==> src/rtl/usb3_skp_sched.sv <==
// TX lane scheduler: merges link-layer words with credited SKP words. Latency 1 cycle; in_ready drops while a SKP word is inserted.
// Optional macro USB3_SKP_INHIBIT_EN adds skp_inhibit, which holds off insertion while credits keep accruing.
module usb3_skp_sched #(
    parameter int unsigned INTERVAL_CYC = 177,
    parameter int unsigned MAX_PEND     = 4,
    parameter logic [31:0] IDLE_DATA    = 32'h0000_0000
) (
    input  logic        local_clk,
    input  logic        reset_n,
    input  logic        enable,
    input  logic [31:0] in_data,
    input  logic [3:0]  in_datak,
    input  logic        in_valid,
    input  logic        in_start,
    input  logic        in_end,
`ifdef USB3_SKP_INHIBIT_EN
    input  logic        skp_inhibit,
`endif
    output logic        in_ready,
    output logic [31:0] out_data,
    output logic [3:0]  out_datak,
    output logic        out_skp,
    output logic [2:0]  pend_cnt,
    output logic        err_skp_overflow
);

    localparam logic [7:0]  SYM_LAST = 8'(INTERVAL_CYC - 1);
    localparam logic [2:0]  PEND_MAX = 3'(MAX_PEND);
    localparam logic [31:0] SKP_WORD = 32'h3C3C_3C3C;

    logic [7:0]  sym_q, sym_d;
    logic [2:0]  pend_q, pend_d;
    logic        err_q, err_d;
    logic        open_q, open_d;
    logic [31:0] data_q, data_d;
    logic [3:0]  datak_q, datak_d;
    logic        skp_q, skp_d;

    logic inhibit;
    logic ins;
    logic accept;
    logic credit;

`ifdef USB3_SKP_INHIBIT_EN
    assign inhibit = skp_inhibit;
`else
    assign inhibit = 1'b0;
`endif

    // SKP only goes out between packets, so a start word offered alongside a pending credit waits.
    assign ins      = enable & (pend_q != 3'd0) & ~open_q & ~inhibit;
    assign in_ready = ~ins;
    assign accept   = in_valid & ~ins;
    assign credit   = enable & (sym_q == SYM_LAST);

    always_comb begin
        sym_d   = sym_q;
        pend_d  = pend_q;
        err_d   = err_q;
        open_d  = open_q;
        data_d  = IDLE_DATA;
        datak_d = 4'h0;
        skp_d   = 1'b0;

        if (!enable) begin
            sym_d  = 8'd0;
            pend_d = 3'd0;
        end else begin
            sym_d = credit ? 8'd0 : sym_q + 8'd1;
            if (credit && !ins) begin
                if (pend_q == PEND_MAX) err_d  = 1'b1;
                else                    pend_d = pend_q + 3'd1;
            end else if (!credit && ins) begin
                pend_d = pend_q - 3'd1;
            end
        end

        if (accept) begin
            if (in_end)        open_d = 1'b0;
            else if (in_start) open_d = 1'b1;
        end

        if (ins) begin
            data_d  = SKP_WORD;
            datak_d = 4'hF;
            skp_d   = 1'b1;
        end else if (accept) begin
            data_d  = in_data;
            datak_d = in_datak;
        end
    end

    always_ff @(posedge local_clk) begin
        if (!reset_n) begin
            sym_q   <= 8'd0;
            pend_q  <= 3'd0;
            err_q   <= 1'b0;
            open_q  <= 1'b0;
            data_q  <= IDLE_DATA;
            datak_q <= 4'h0;
            skp_q   <= 1'b0;
        end else begin
            sym_q   <= sym_d;
            pend_q  <= pend_d;
            err_q   <= err_d;
            open_q  <= open_d;
            data_q  <= data_d;
            datak_q <= datak_d;
            skp_q   <= skp_d;
        end
    end

    assign out_data         = data_q;
    assign out_datak        = datak_q;
    assign out_skp          = skp_q;
    assign pend_cnt         = pend_q;
    assign err_skp_overflow = err_q;

endmodule

==> config.mk <==
export PLATFORM = ihp-sg13g2
export DESIGN_NAME = usb3_skp_sched
export DESIGN_NICKNAME = d
export VERILOG_FILES = /design/src/rtl/usb3_skp_sched.sv
export SDC_FILE = /design/constraint.sdc
export NUM_CORES = 1
export LEC_CHECK = 0
export BUFFER_PORTS_ARGS = -buffer_cell sg13g2_buf_2
export CELL_PAD_IN_SITES_DETAIL_PLACEMENT = 1
export CELL_PAD_IN_SITES_GLOBAL_PLACEMENT = 1
export CORE_MARGIN = 24
export CORE_UTILIZATION = 40
export CTS_BUF_LIST = sg13g2_buf_2
export CTS_CLUSTER_SIZE = 6
export DETAILED_ROUTE_END_ITERATION = 8
export PLACE_DENSITY = 0.84
export SYNTH_ARGS = -nofsm -noshare
export SYNTH_HDL_FRONTEND = slang
export SYNTH_SLANG_ARGS = --single-unit
==> constraint.sdc <==
create_clock -name local_clk -period 1.4 [get_ports local_clk]
set_clock_uncertainty 0.1 [all_clocks]
set_input_delay 0.07 -clock local_clk [delete_from_list [all_inputs] [get_ports local_clk]]
set_output_delay 0.07 -clock local_clk [all_outputs]
set_load 0.01 [all_outputs]
# == Word level (Yosys, flattened, before mapping) ==
# Index checks and enable logic that the tools add are counted.
# word_totals
inputBits,42
out_inout_bits,42
regBits,50
word_cells,46
# classes
n_reduce_logical,13
mux,10
n_eq_ne,3
add_sub_neg,3
bitwise_logic,9
# ops
operator,n
$mux 30,2
$mux 3,3
$add 8x1->8 const B,1
$eq 8x8->1 const B,1
$mux 4,2
$reduce_and 2->1,3
$reduce_or 3->1,2
$not 1->1,5
$and 1x1->1,4
$reduce_bool 2->1,2
$add 3x1->3 const B,1
$eq 3x3->1 const B,1
$mux 1,3
$reduce_and 3->1,1
$reduce_bool 3->1,1
$sub 3x1->3 const B,1
$logic_and 1x1->1,2
$logic_not 1->1,2
$ne 2x2->1 const B,1

# == Depth between registers and ports, before layout ==
# Gate-level depths: netlist (run 1).
# logic_depth
word_depth,7
depth_mapped,6
ltp_nobuf,5

# == Worst setup path before layout (run 1) ==
# Ideal clock, no wire load.
# synth_path
path_type,register to register
start,register sym_q[0]
end,"register pend_q[1], in the netlist pend_cnt[1]"
required_ns,1.182
setup_time_ns,0.118
path_buffers,1
t_arrival_ns,0.958
path_slack_ns,0.225
synth_period_minus_slack_ns,1.175
path_stages_with_launch,7
cell_sequence,dfrbpq_1 nor4_2 and4_1 buf_4 nand4_1 nor2b_1 mux2_1
# synth_between
elab_chain_cells,6
word_cells_on_any_way,9
classes_between,2 x eq/ne; 1 x mux; 1 x bitwise; 5 x reduce/logical
# synth_lines
element,line,rtl
start: declaration,31,"logic [7:0] sym_q, sym_d;"
start signal: assignment,103,sym_q <= sym_d;
$eq 8x8->1 *,54,assign credit = enable & (sym_q == SYM_LAST);
$and 1x1->1 *,54,
$logic_not 1->1,73,end else if (!credit && ins) begin
$logic_and 1x1->1,73,
$reduce_bool 2->1 (no source line),-,
$reduce_and 2->1 (no source line),-,
end signal: assignment,104,pend_q <= pend_d;
end: declaration,32,"logic [2:0] pend_q, pend_d;"
# Mark *: on every way between the ends. The rest lies on a longest branch, timed or not.
# A chain may end at the register's enable or synchronous reset.

# == Worst setup path in the final report (run 1) ==
# layout_path
start,"register pend_q[2], in the netlist pend_cnt[2]"
end,"register data_q[4], in the netlist out_data[4]"
# layout_between
elab_chain_cells,7
# layout_lines
element,line,rtl
$reduce_bool 3->1 *,51,assign ins = enable & (pend_q != 3'd0) & ~open_q & ~inhibit;
$and 1x1->1 * (2 in series),51,
$not 1->1,53,assign accept = in_valid & ~ins;
$and 1x1->1,53,
$mux 30,87,end else if (accept) begin
$mux 30 *,83,if (ins) begin
end signal: assignment,107,data_q <= data_d;
end: declaration,35,"logic [31:0] data_q, data_d;"
# Marked as above.

==> impl_metrics.toml, run 1 <==
[status]
status = "completed"

[timing]
fin_crit_ns = 1.31
final_hold_viol_count = 0
tightestPinTransition_ns = 0.234
fmax_mhz = 766
fin_hold_ws_ns = 0.0236
slew_headroom = 0.907
finalSetupViolCount = 0
drv_fanout = 0
finalSetupTns_ns = 0
period_share = 0.933
rsz0062_at_grt = "no"
slew_viol_final = 0

[floorplanning]
initial_core_util = 0.415
pin_count = 84
core_region_area_sq_mm = 0.00853
die_h_um = 142
placementRows = 24
die_w_um = 142
n_tap_cell = 0
fp.dieArea_sq_mm = 0.0202

[worst_hold_path]
min-delay-start = "enable"
hp-class = "in -> reg"

[detailed_routing]
wire_per_inst_um = 27.9
routed_wl_mm = 9.59
num_vias = 1666
postRouteAntennaNets = 0
routed_via_density = 4.84
dr.pass1.iters = 4
dr.first_iter.drc_count = 82
drc = 0

[global_route]
antenna_found_initial = 0
track_usage = 0.0655
grt_pass1_vias = 1750
overflow = 0
grt_max_degree = 9
grt_pass1_wl_mm = 13.9

[logic_synthesis]
synth_area_sq_mm = 0.00354
synth_compound_area_frac = 0.0886
synthSimpleGateAreaFrac = 0.158
synth_comb_area_leader = "simple AND/OR/NAND/NOR gates"
synth_seq_cells = 50
synth.avg_cell_area_sq_um = 22.8
synth_top_area_share = 0.692
synth.largest_area_cell = "dfrbpq_1"
synthCells = 155
synth.distinct_cells = 27
yosysWarnings = 1
muxShareOfSynthArea = 0.00512
synth-xor-area-share = 0.0328
yosysSeqAreaShare = 0.692
yosys-top-cells-area = "dfrbpq_1 69%, a21o_1 7.5%, and2_1 5.4%"

[critical_path]
slowest_stage = "dfrbpq_1"
rr_startpoint = "pend_cnt[2]"
cp.required_ns = 1.43
worstPathCellList = "or3_1, nand3_1, nor2_1, buf_1, a21o_1"
arrival_ns = 1.34
critPathMaxFanout = 6
path_buf_inv = 1
critPathTopFamily = "simple AND/OR/NAND/NOR gates"
worstSetupPathType = "reg -> reg"
crit_start = "pend_cnt[2]"
start_kind = "flip-flop"
slowest_delay_ns = 0.27
worst_setup_path_end_kind = "flip-flop"

[placed_design]
hpwl_mm = 6.44
portBuffers = 83
finalWeightedCongestion = 0.537

[pwr]
p_per_area_mw_per_mm2 = 487
peakVddDrop_uv = 2860
leakage_uw = 0.199

[cells_and_area]
drive_gt1_frac = 0.270
antenna_cells = 0
ff_latch_area_sq_mm = 0.00245
nNetsFinal = 382
multi_input_area_sq_mm = 0.00101
final_core_util = 0.635
num-fill-cells = 526
synthToLayoutAreaGrowth_pct = 53.1

[clocking]
numCtsBuffers = 9
max-clock-path-buffers = 2
clock-root-buffer = "buf_2"
cts.sinks = 50
cts_resized = 0
clk_pin_slew_ns = 0.08
h-tree-depth = 3
cts_tree = "built"
clock_latency_ns = 0.26

[run]
maxCapViolCount = 0
## registers in the layout, indices dropped and copies added, names as in the netlist
signal and cells:
err_skp_overflow 1, open_q 1, out_data 32, out_datak 4, out_skp 1, pend_cnt 3
sym_q 8
## cells by family after synthesis
family,after synthesis
AO/OA/AOI/OAI,25
multiplexers,1
flip-flops,50
AND/OR/NAND/NOR,60
buffers and inverters,10
other,1
XOR/XNOR,8
## cell usage in the layout (no fill, tap or decap), drive strengths merged
cell type / synthesis / final
a21o: 21 / 21
a21oi: 1 / 1
a221oi: 2 / 2
and2: 21 / 21
and3: 1 / 1
and4: 3 / 3
buf: 7 / 101
dfrbpq: 50 / 50
dlygate4sd3: 0 / 40
inv: 3 / 9
mux2: 1 / 1
nand2: 6 / 6
nand2b: 2 / 2
nand3: 5 / 5
nand3b: 1 / 1
nand4: 4 / 4
nor2: 11 / 11
nor2b: 2 / 2
nor3: 1 / 1
nor4: 1 / 1
o21ai: 1 / 1
or2: 1 / 1
or3: 1 / 1
tiehi: 1 / 50
xnor2: 3 / 3
xor2: 5 / 5
## metal layers
metal | share of wire | up-vias | track usage | routed length, um
Metal5 | 0 | - | 0 | 0
Metal4 | 0.0093 | 0 | 0 | 89
Metal3 | 0.38 | 18 | 0.0869 | 3690
Metal2 | 0.61 | 766 | 0.187 | 5810
Metal1 | - | 882 | - | -
## Yosys cell counts
library cell  count
a221oi_1          2
and2_1           21
nand3_1           5
nor2b_1           2
inv_1             3
and4_1            3
a21oi_1           1
tiehi             1
or3_1             1
buf_4             1
buf_1             5
mux2_1            1
nand3b_1          1
o21ai_1           1
dfrbpq_1         50
nor2_1           11
and3_1            1
nand2b_1          2
nand4_1           4
or2_1             1
nor4_2            1
xor2_1            5
nand2_1           6
nor3_1            1
buf_2             1
a21o_1           21
xnor2_1           3
## worst paths after layout
| kind | cells after the start | endpoint | slack, ns |
|---|---|---|---|
| worst max register to register | 5 | out_data[4] | 0.09 |
| worst max-delay path | 5 | out_data[4] | 0.09 |
| worst min-delay path | 3 | pend_cnt[1] | 0.02 |
| worst min register to register | 1 | sym_q[0] | 0.25 |
## metrics by stage
step / std cells / total power (uW) / worst slack, ns / area (sq um)
6_report: 344 / 2640 / 0.0944 / 5420
5_1_grt: 344 / 2730 / 0.00605 / 5420
4_1_cts: 344 / 2640 / 0.105 / 5420
3_5_place_dp: 289 / 2150 / 0.136 / 4660
3_3_place_gp: 289 / 2140 / 0.182 / 4660
2_1_floorplan: 204 / 2070 / 0.225 / 3900
## power by group
part / internal (uW) / switching (uW)
Combinational: 130 / 88.5
Clock: 141 / 315
Sequential: 1960 / 9.91
Total: 2230 / 413
## area by class of cell
class,count,share of cell area
multi-input combinational,94,0.186
clock buffer,9,0.0151
timing repair buffer,132,0.271
inverter,3,0.00301
clock inverter,6,0.00602
tie,50,0.0669
sequential,50,0.452
## worst reg2reg max path, stage delays in order (launching register included)
cell and delay, ns:
dfrbpq_1 0.27, or3_1 0.13, nand3_1 0.14, nor2_1 0.24, buf_1 0.19, a21o_1 0.12
## what timing repair did
item,4_1_cts,5_1_grt
endpoints found under the setup margin,0,0
hold buffers,40,0
setup buffers,0,0
hold endpoints to repair,40,0
(Power assumes the default switching activity.)
==> run 2: changes to the inputs <==
--- a/config.mk
+++ b/config.mk
@@ -5,7 +5,7 @@
 export SDC_FILE = /design/constraint.sdc
 export NUM_CORES = 1
 export LEC_CHECK = 0
-export BUFFER_PORTS_ARGS = -buffer_cell sg13g2_buf_2
+export BUFFER_PORTS_ARGS = -buffer_cell sg13g2_buf_4
 export CELL_PAD_IN_SITES_DETAIL_PLACEMENT = 1
 export CELL_PAD_IN_SITES_GLOBAL_PLACEMENT = 1
 export CORE_MARGIN = 24
==> impl_metrics.toml, run 2 (same netlist as run 1, synthesis figures left out) <==
[status]
status = "completed"

[detailed_routing]
drc = 0
wl_metal3_mm = 4.03
postRouteAntennaNets = 0
num_vias = 1689
wl_metal2_mm = 5.99
routed_via_density = 4.81
dr.pass1.iters = 4
routed_wl_mm = 10.4
route.metal4.wl_um = 368
dr.first_iter.drc_count = 125
wire_per_inst_um = 29.6

[cells_and_area]
antenna_cells = 0
nNetsFinal = 389
ff_latch_area_sq_mm = 0.00245
final_core_util = 0.696
synthToLayoutAreaGrowth_pct = 67.7
layout_common_cells = "83 x buf_4, 50 x tiehi, 49 x dfrbpq_1, 41 x dlygate4sd3_1"
largest_reg_flops = 32
drive_gt1_frac = 0.274
multi_input_area_sq_mm = 0.00101
num-fill-cells = 505
mostFrequentLayoutCell = "buf_4"

[worst_hold_path]
min-delay-start = "sym_q[0]"
whs_endpoint = "sym_q[0]"
hp-class = "reg -> reg"
holdPathStages = 1

[timing]
tightestPinTransition_ns = 0.213
drv_fanout = 0
slew_viol_final = 0
fmax_mhz = 771
slew_headroom = 0.915
period_share = 0.927
finalSetupTns_ns = 0
finalSetupViolCount = 0
final_hold_viol_count = 0
fin_crit_ns = 1.30

[clocking]
cts.sinks = 50
clock_latency_ns = 0.27
h-tree-depth = 3
max-clock-path-buffers = 2
clock-root-buffer = "buf_2"
cts_tree = "built"
numCtsBuffers = 9
clk_pin_slew_ns = 0.08

[pwr]
power_uw = 2710
leakage_uw = 0.177
peakVddDrop_uv = 3400
p_per_area_mw_per_mm2 = 456

[critical_path]
slowest_stage = "and4_2"
r2r-end = "pend_cnt[1]"
worstPathCellList = "nor4_2, and4_2, buf_1, nand4_1, nor2b_1, mux2_1"
slowest_delay_ns = 0.25
crit_start = "sym_q[1]"
start_kind = "flip-flop"
arrival_ns = 1.36
worst_setup_path_end_kind = "flip-flop"
cp.required_ns = 1.46
r2r_slack_ns = 0.10
worstSetupPathType = "reg -> reg"
r2r_cells = 6
rr_startpoint = "sym_q[1]"
critPathMaxFanout = 7

[global_route]
antenna_found_initial = 0
grt_pass1_vias = 1909
grt_pass1_wl_mm = 15.4
track_usage = 0.0730
overflow = 0
grt_max_degree = 9

[placed_design]
hpwl_mm = 6.66
portBuffers = 83
finalWeightedCongestion = 0.533

[floorplanning]
placementRows = 24
initial_core_util = 0.415
die_w_um = 142
die_h_um = 142
fp.dieArea_sq_mm = 0.0202
core_region_area_sq_mm = 0.00853
pin_count = 84
n_tap_cell = 0

[run]
maxCapViolCount = 0
run 2: changes by cell type in the layout (fill, tap and decap cells not counted), sizes merged:
cell	change
buf	+6
dlygate4sd3	+1
run 2: routing by layer:
layer | vias up | share of wire | track usage
Metal5 | - | 0 | 0
Metal4 | 0 | 0.035 | 0.00162
Metal3 | 40 | 0.39 | 0.0992
Metal2 | 749 | 0.58 | 0.204
Metal1 | 900 | - | -
run 2: how the worst max path moves through the flow:
stage | cells past startpoint | end
floorplan | 6 | pend_cnt[1]
global placement | 5 | pend_cnt[2]
detailed placement | 5 | pend_cnt[2]
CTS | 5 | pend_cnt[2]
global route | 6 | out_data[12]
finish | 6 | pend_cnt[1]
run 2: power breakdown:
part           switching (uW)  internal, uW  total, uW
clock network             330           141        472
registers                12.1          1960       1970
logic                    94.9           173        268
run 2: layout make-up:
| cell class | count | area share |
|---|---|---|
| clock buffers | 9 | 0.0137 |
| clock inverters | 6 | 0.00550 |
| inverters | 3 | 0.00275 |
| multi-input cells | 94 | 0.170 |
| flip-flops and latches | 50 | 0.413 |
| tie cells | 50 | 0.0611 |
| repair buffers | 139 | 0.334 |
run 2: what timing repair did:
item                                   4_1_cts  5_1_grt
hold buffers                                41        0
setup buffers                                0        4
endpoints found under the hold margin       44        0
gates resized for setup                      0        2
setup endpoints to repair                    0        1
run 2: per-stage QoR:
| stage | worst slack (ns) | hold WS, ns | instance area [sq um] | instances |
|---|---|---|---|---|
| 2_1_floorplan | 0.225 | 0.0505 | 3900 | 204 |
| 4_1_cts | 0.0740 | 0.215 | 5910 | 347 |
| 3_3_place_gp | 0.177 | 0.120 | 5120 | 291 |
| 5_1_grt | -0.00372 | 0.200 | 5940 | 351 |
| 3_5_place_dp | 0.107 | 0.122 | 5120 | 291 |
| 6_report | 0.102 | 0.221 | 5940 | 351 |
run 2: worst max-delay path, delay by kind of cell (launching register included):
family	cells	cell delay [ns]
and+or+nand+nor	4	0.64
DFF	1	0.24
muxes	1	0.13
buffers and inverters	1	0.09
==> run 3: changes to the inputs <==
--- a/config.mk
+++ b/config.mk
@@ -8,7 +8,6 @@
 export BUFFER_PORTS_ARGS = -buffer_cell sg13g2_buf_4
 export CELL_PAD_IN_SITES_DETAIL_PLACEMENT = 1
 export CELL_PAD_IN_SITES_GLOBAL_PLACEMENT = 1
-export CORE_MARGIN = 24
 export CORE_UTILIZATION = 40
 export CTS_BUF_LIST = sg13g2_buf_2
 export CTS_CLUSTER_SIZE = 6
==> constraint.sdc (replaced) <==
create_clock -name local_clk -period 1.4 [get_ports local_clk]
set_clock_uncertainty 0.1 [all_clocks]
set_input_delay 0.14 -clock local_clk [delete_from_list [all_inputs] [get_ports local_clk]]
set_output_delay 0.14 -clock local_clk [all_outputs]
set_load 0.01 [all_outputs]
==> impl_metrics.toml, run 3 (same netlist as run 1, synthesis figures left out) <==
[global_route]
grt_pass1_wl_mm = 13.9
track_usage = 0.0807
antenna_found_initial = 0
grt_max_degree = 9
grt_pass1_vias = 1837
overflow = 0

[floorplanning]
placementRows = 24
core_region_area_sq_mm = 0.00849
pin_count = 84
die_h_um = 129
die_w_um = 129
initial_core_util = 0.417
n_tap_cell = 0
fp.dieArea_sq_mm = 0.0167

[timing]
slew_viol_final = 0
drv_fanout = 0
slew_headroom = 0.908
fmax_mhz = 745
fin_crit_ns = 1.34
finalSetupViolCount = 0
final_hold_viol_count = 0
period_share = 0.959
tightestPinTransition_ns = 0.230

[critical_path]
r2r-end = "pend_cnt[2]"
worst_setup_path_end_kind = "flip-flop"
start_kind = "flip-flop"
cp.required_ns = 1.42
r2r_cells = 5
rr_startpoint = "sym_q[1]"
crit_end = "pend_cnt[2]"
crit_start = "sym_q[1]"
critPathMaxFanout = 7
r2r_slack_ns = 0.06
worstSetupPathType = "reg -> reg"
arrival_ns = 1.37

[placed_design]
finalWeightedCongestion = 0.531
place_inst = 288
hpwl_mm = 6.01
place_area_sq_mm = 0.00510
portBuffers = 83

[clocking]
cts_tree = "built"
clock_latency_ns = 0.26
clk_pin_slew_ns = 0.08
cts.sinks = 50
max-clock-path-buffers = 2
h-tree-depth = 3
clock-root-buffer = "buf_2"
numCtsBuffers = 9

[cells_and_area]
nNetsFinal = 386
final_core_util = 0.696
mostFrequentLayoutCell = "buf_4"
layout_common_cells = "83 x buf_4, 50 x tiehi, 49 x dfrbpq_1, 40 x dlygate4sd3_1"
antenna_cells = 0
largest_reg_flops = 32
synthToLayoutAreaGrowth_pct = 67.0
final_cells = 348
postLayoutCellArea_sq_mm = 0.00591
drive_gt1_frac = 0.279

[detailed_routing]
num_vias = 1652
wire_per_inst_um = 27.5
drc = 0
dr.first_iter.drc_count = 51
routed_via_density = 4.75
dr.pass1.iters = 4
postRouteAntennaNets = 0
routed_wl_mm = 9.57

[pwr]
leakage_uw = 0.181
power_uw = 2700
p_per_area_mw_per_mm2 = 456
peakVddDrop_uv = 3480

[status]
status = "completed"

[run]
maxCapViolCount = 0

[worst_hold_path]
hp-class = "in -> reg"
run 3: cell types whose count changed in the layout (fill, tap and decap cells not counted):
| cell | previous run | this run |
|---|---|---|
| nor2_2 | 0 | 1 |
| dlygate4sd3_1 | 41 | 40 |
| nor2_1 | 11 | 10 |
| buf_1 | 14 | 12 |
run 3: layout make-up:
type / count / area [sq um]
repair buffers: 136 / 1950
fillers: 486 / 2580
clock buffers: 9 / 81.6
tie cells: 50 / 363
multi-input cells: 94 / 1010
inverters: 3 / 16.3
clock inverters: 6 / 32.7
flip-flops and latches: 50 / 2450
run 3: where the power goes:
group	total (uW)	switching, uW	internal (uW)
clock	468	326	141
sequential	1970	12.0	1960
combinational	262	90.9	171
total	2700	429	2270
run 3: per-layer routing:
metal	vias to the layer above	share of wire	GRT usage	wire (um)
Metal3	8	0.35	0.100	3370
Metal4	0	0.0032	0	31
Metal1	892	-	-	-
Metal2	752	0.64	0.240	6170
Metal5	-	0	0	0
run 3: metrics by stage:
step	worst slack, ns	setup TNS [ns]	hold WS [ns]
2_1_floorplan	0.225	0	0.120
3_3_place_gp	0.121	0	0.190
3_5_place_dp	0.0570	0	0.192
4_1_cts	0.0142	0	0.0167
5_1_grt	-0.0110	-0.0147	0.0582
6_report	0.0574	0	0.0749
run 3: worst min path at each step:
stage / end / depth (start not counted) / from / slack (ns)
finish: pend_cnt[0] / 4 / enable / 0.07
global route: sym_q[2] / 3 / enable / 0.06
global placement: out_data[30] / 2 / in_data[30] / 0.19
detailed placement: out_data[24] / 2 / in_data[24] / 0.19
CTS: open_q / 4 / in_valid / 0.02
floorplan: open_q / 1 / in_end / 0.12
run 3: critical path, cell delays in order, from the launching register on:
cell and delay [ns]:
dfrbpq_1 0.24, nor4_2 0.18, and4_2 0.26, nand4_1 0.19, or2_1 0.15, a21oi_1 0.09
run 3: timing repair:
| item | CTS | global route |
|---|---|---|
| endpoints found under the setup margin | 0 | 17 |
| setup buffers | 0 | 5 |
| hold buffers | 39 | 1 |
| endpoints found under the hold margin | 38 | 1 |
| gates resized for setup | 0 | 4 |
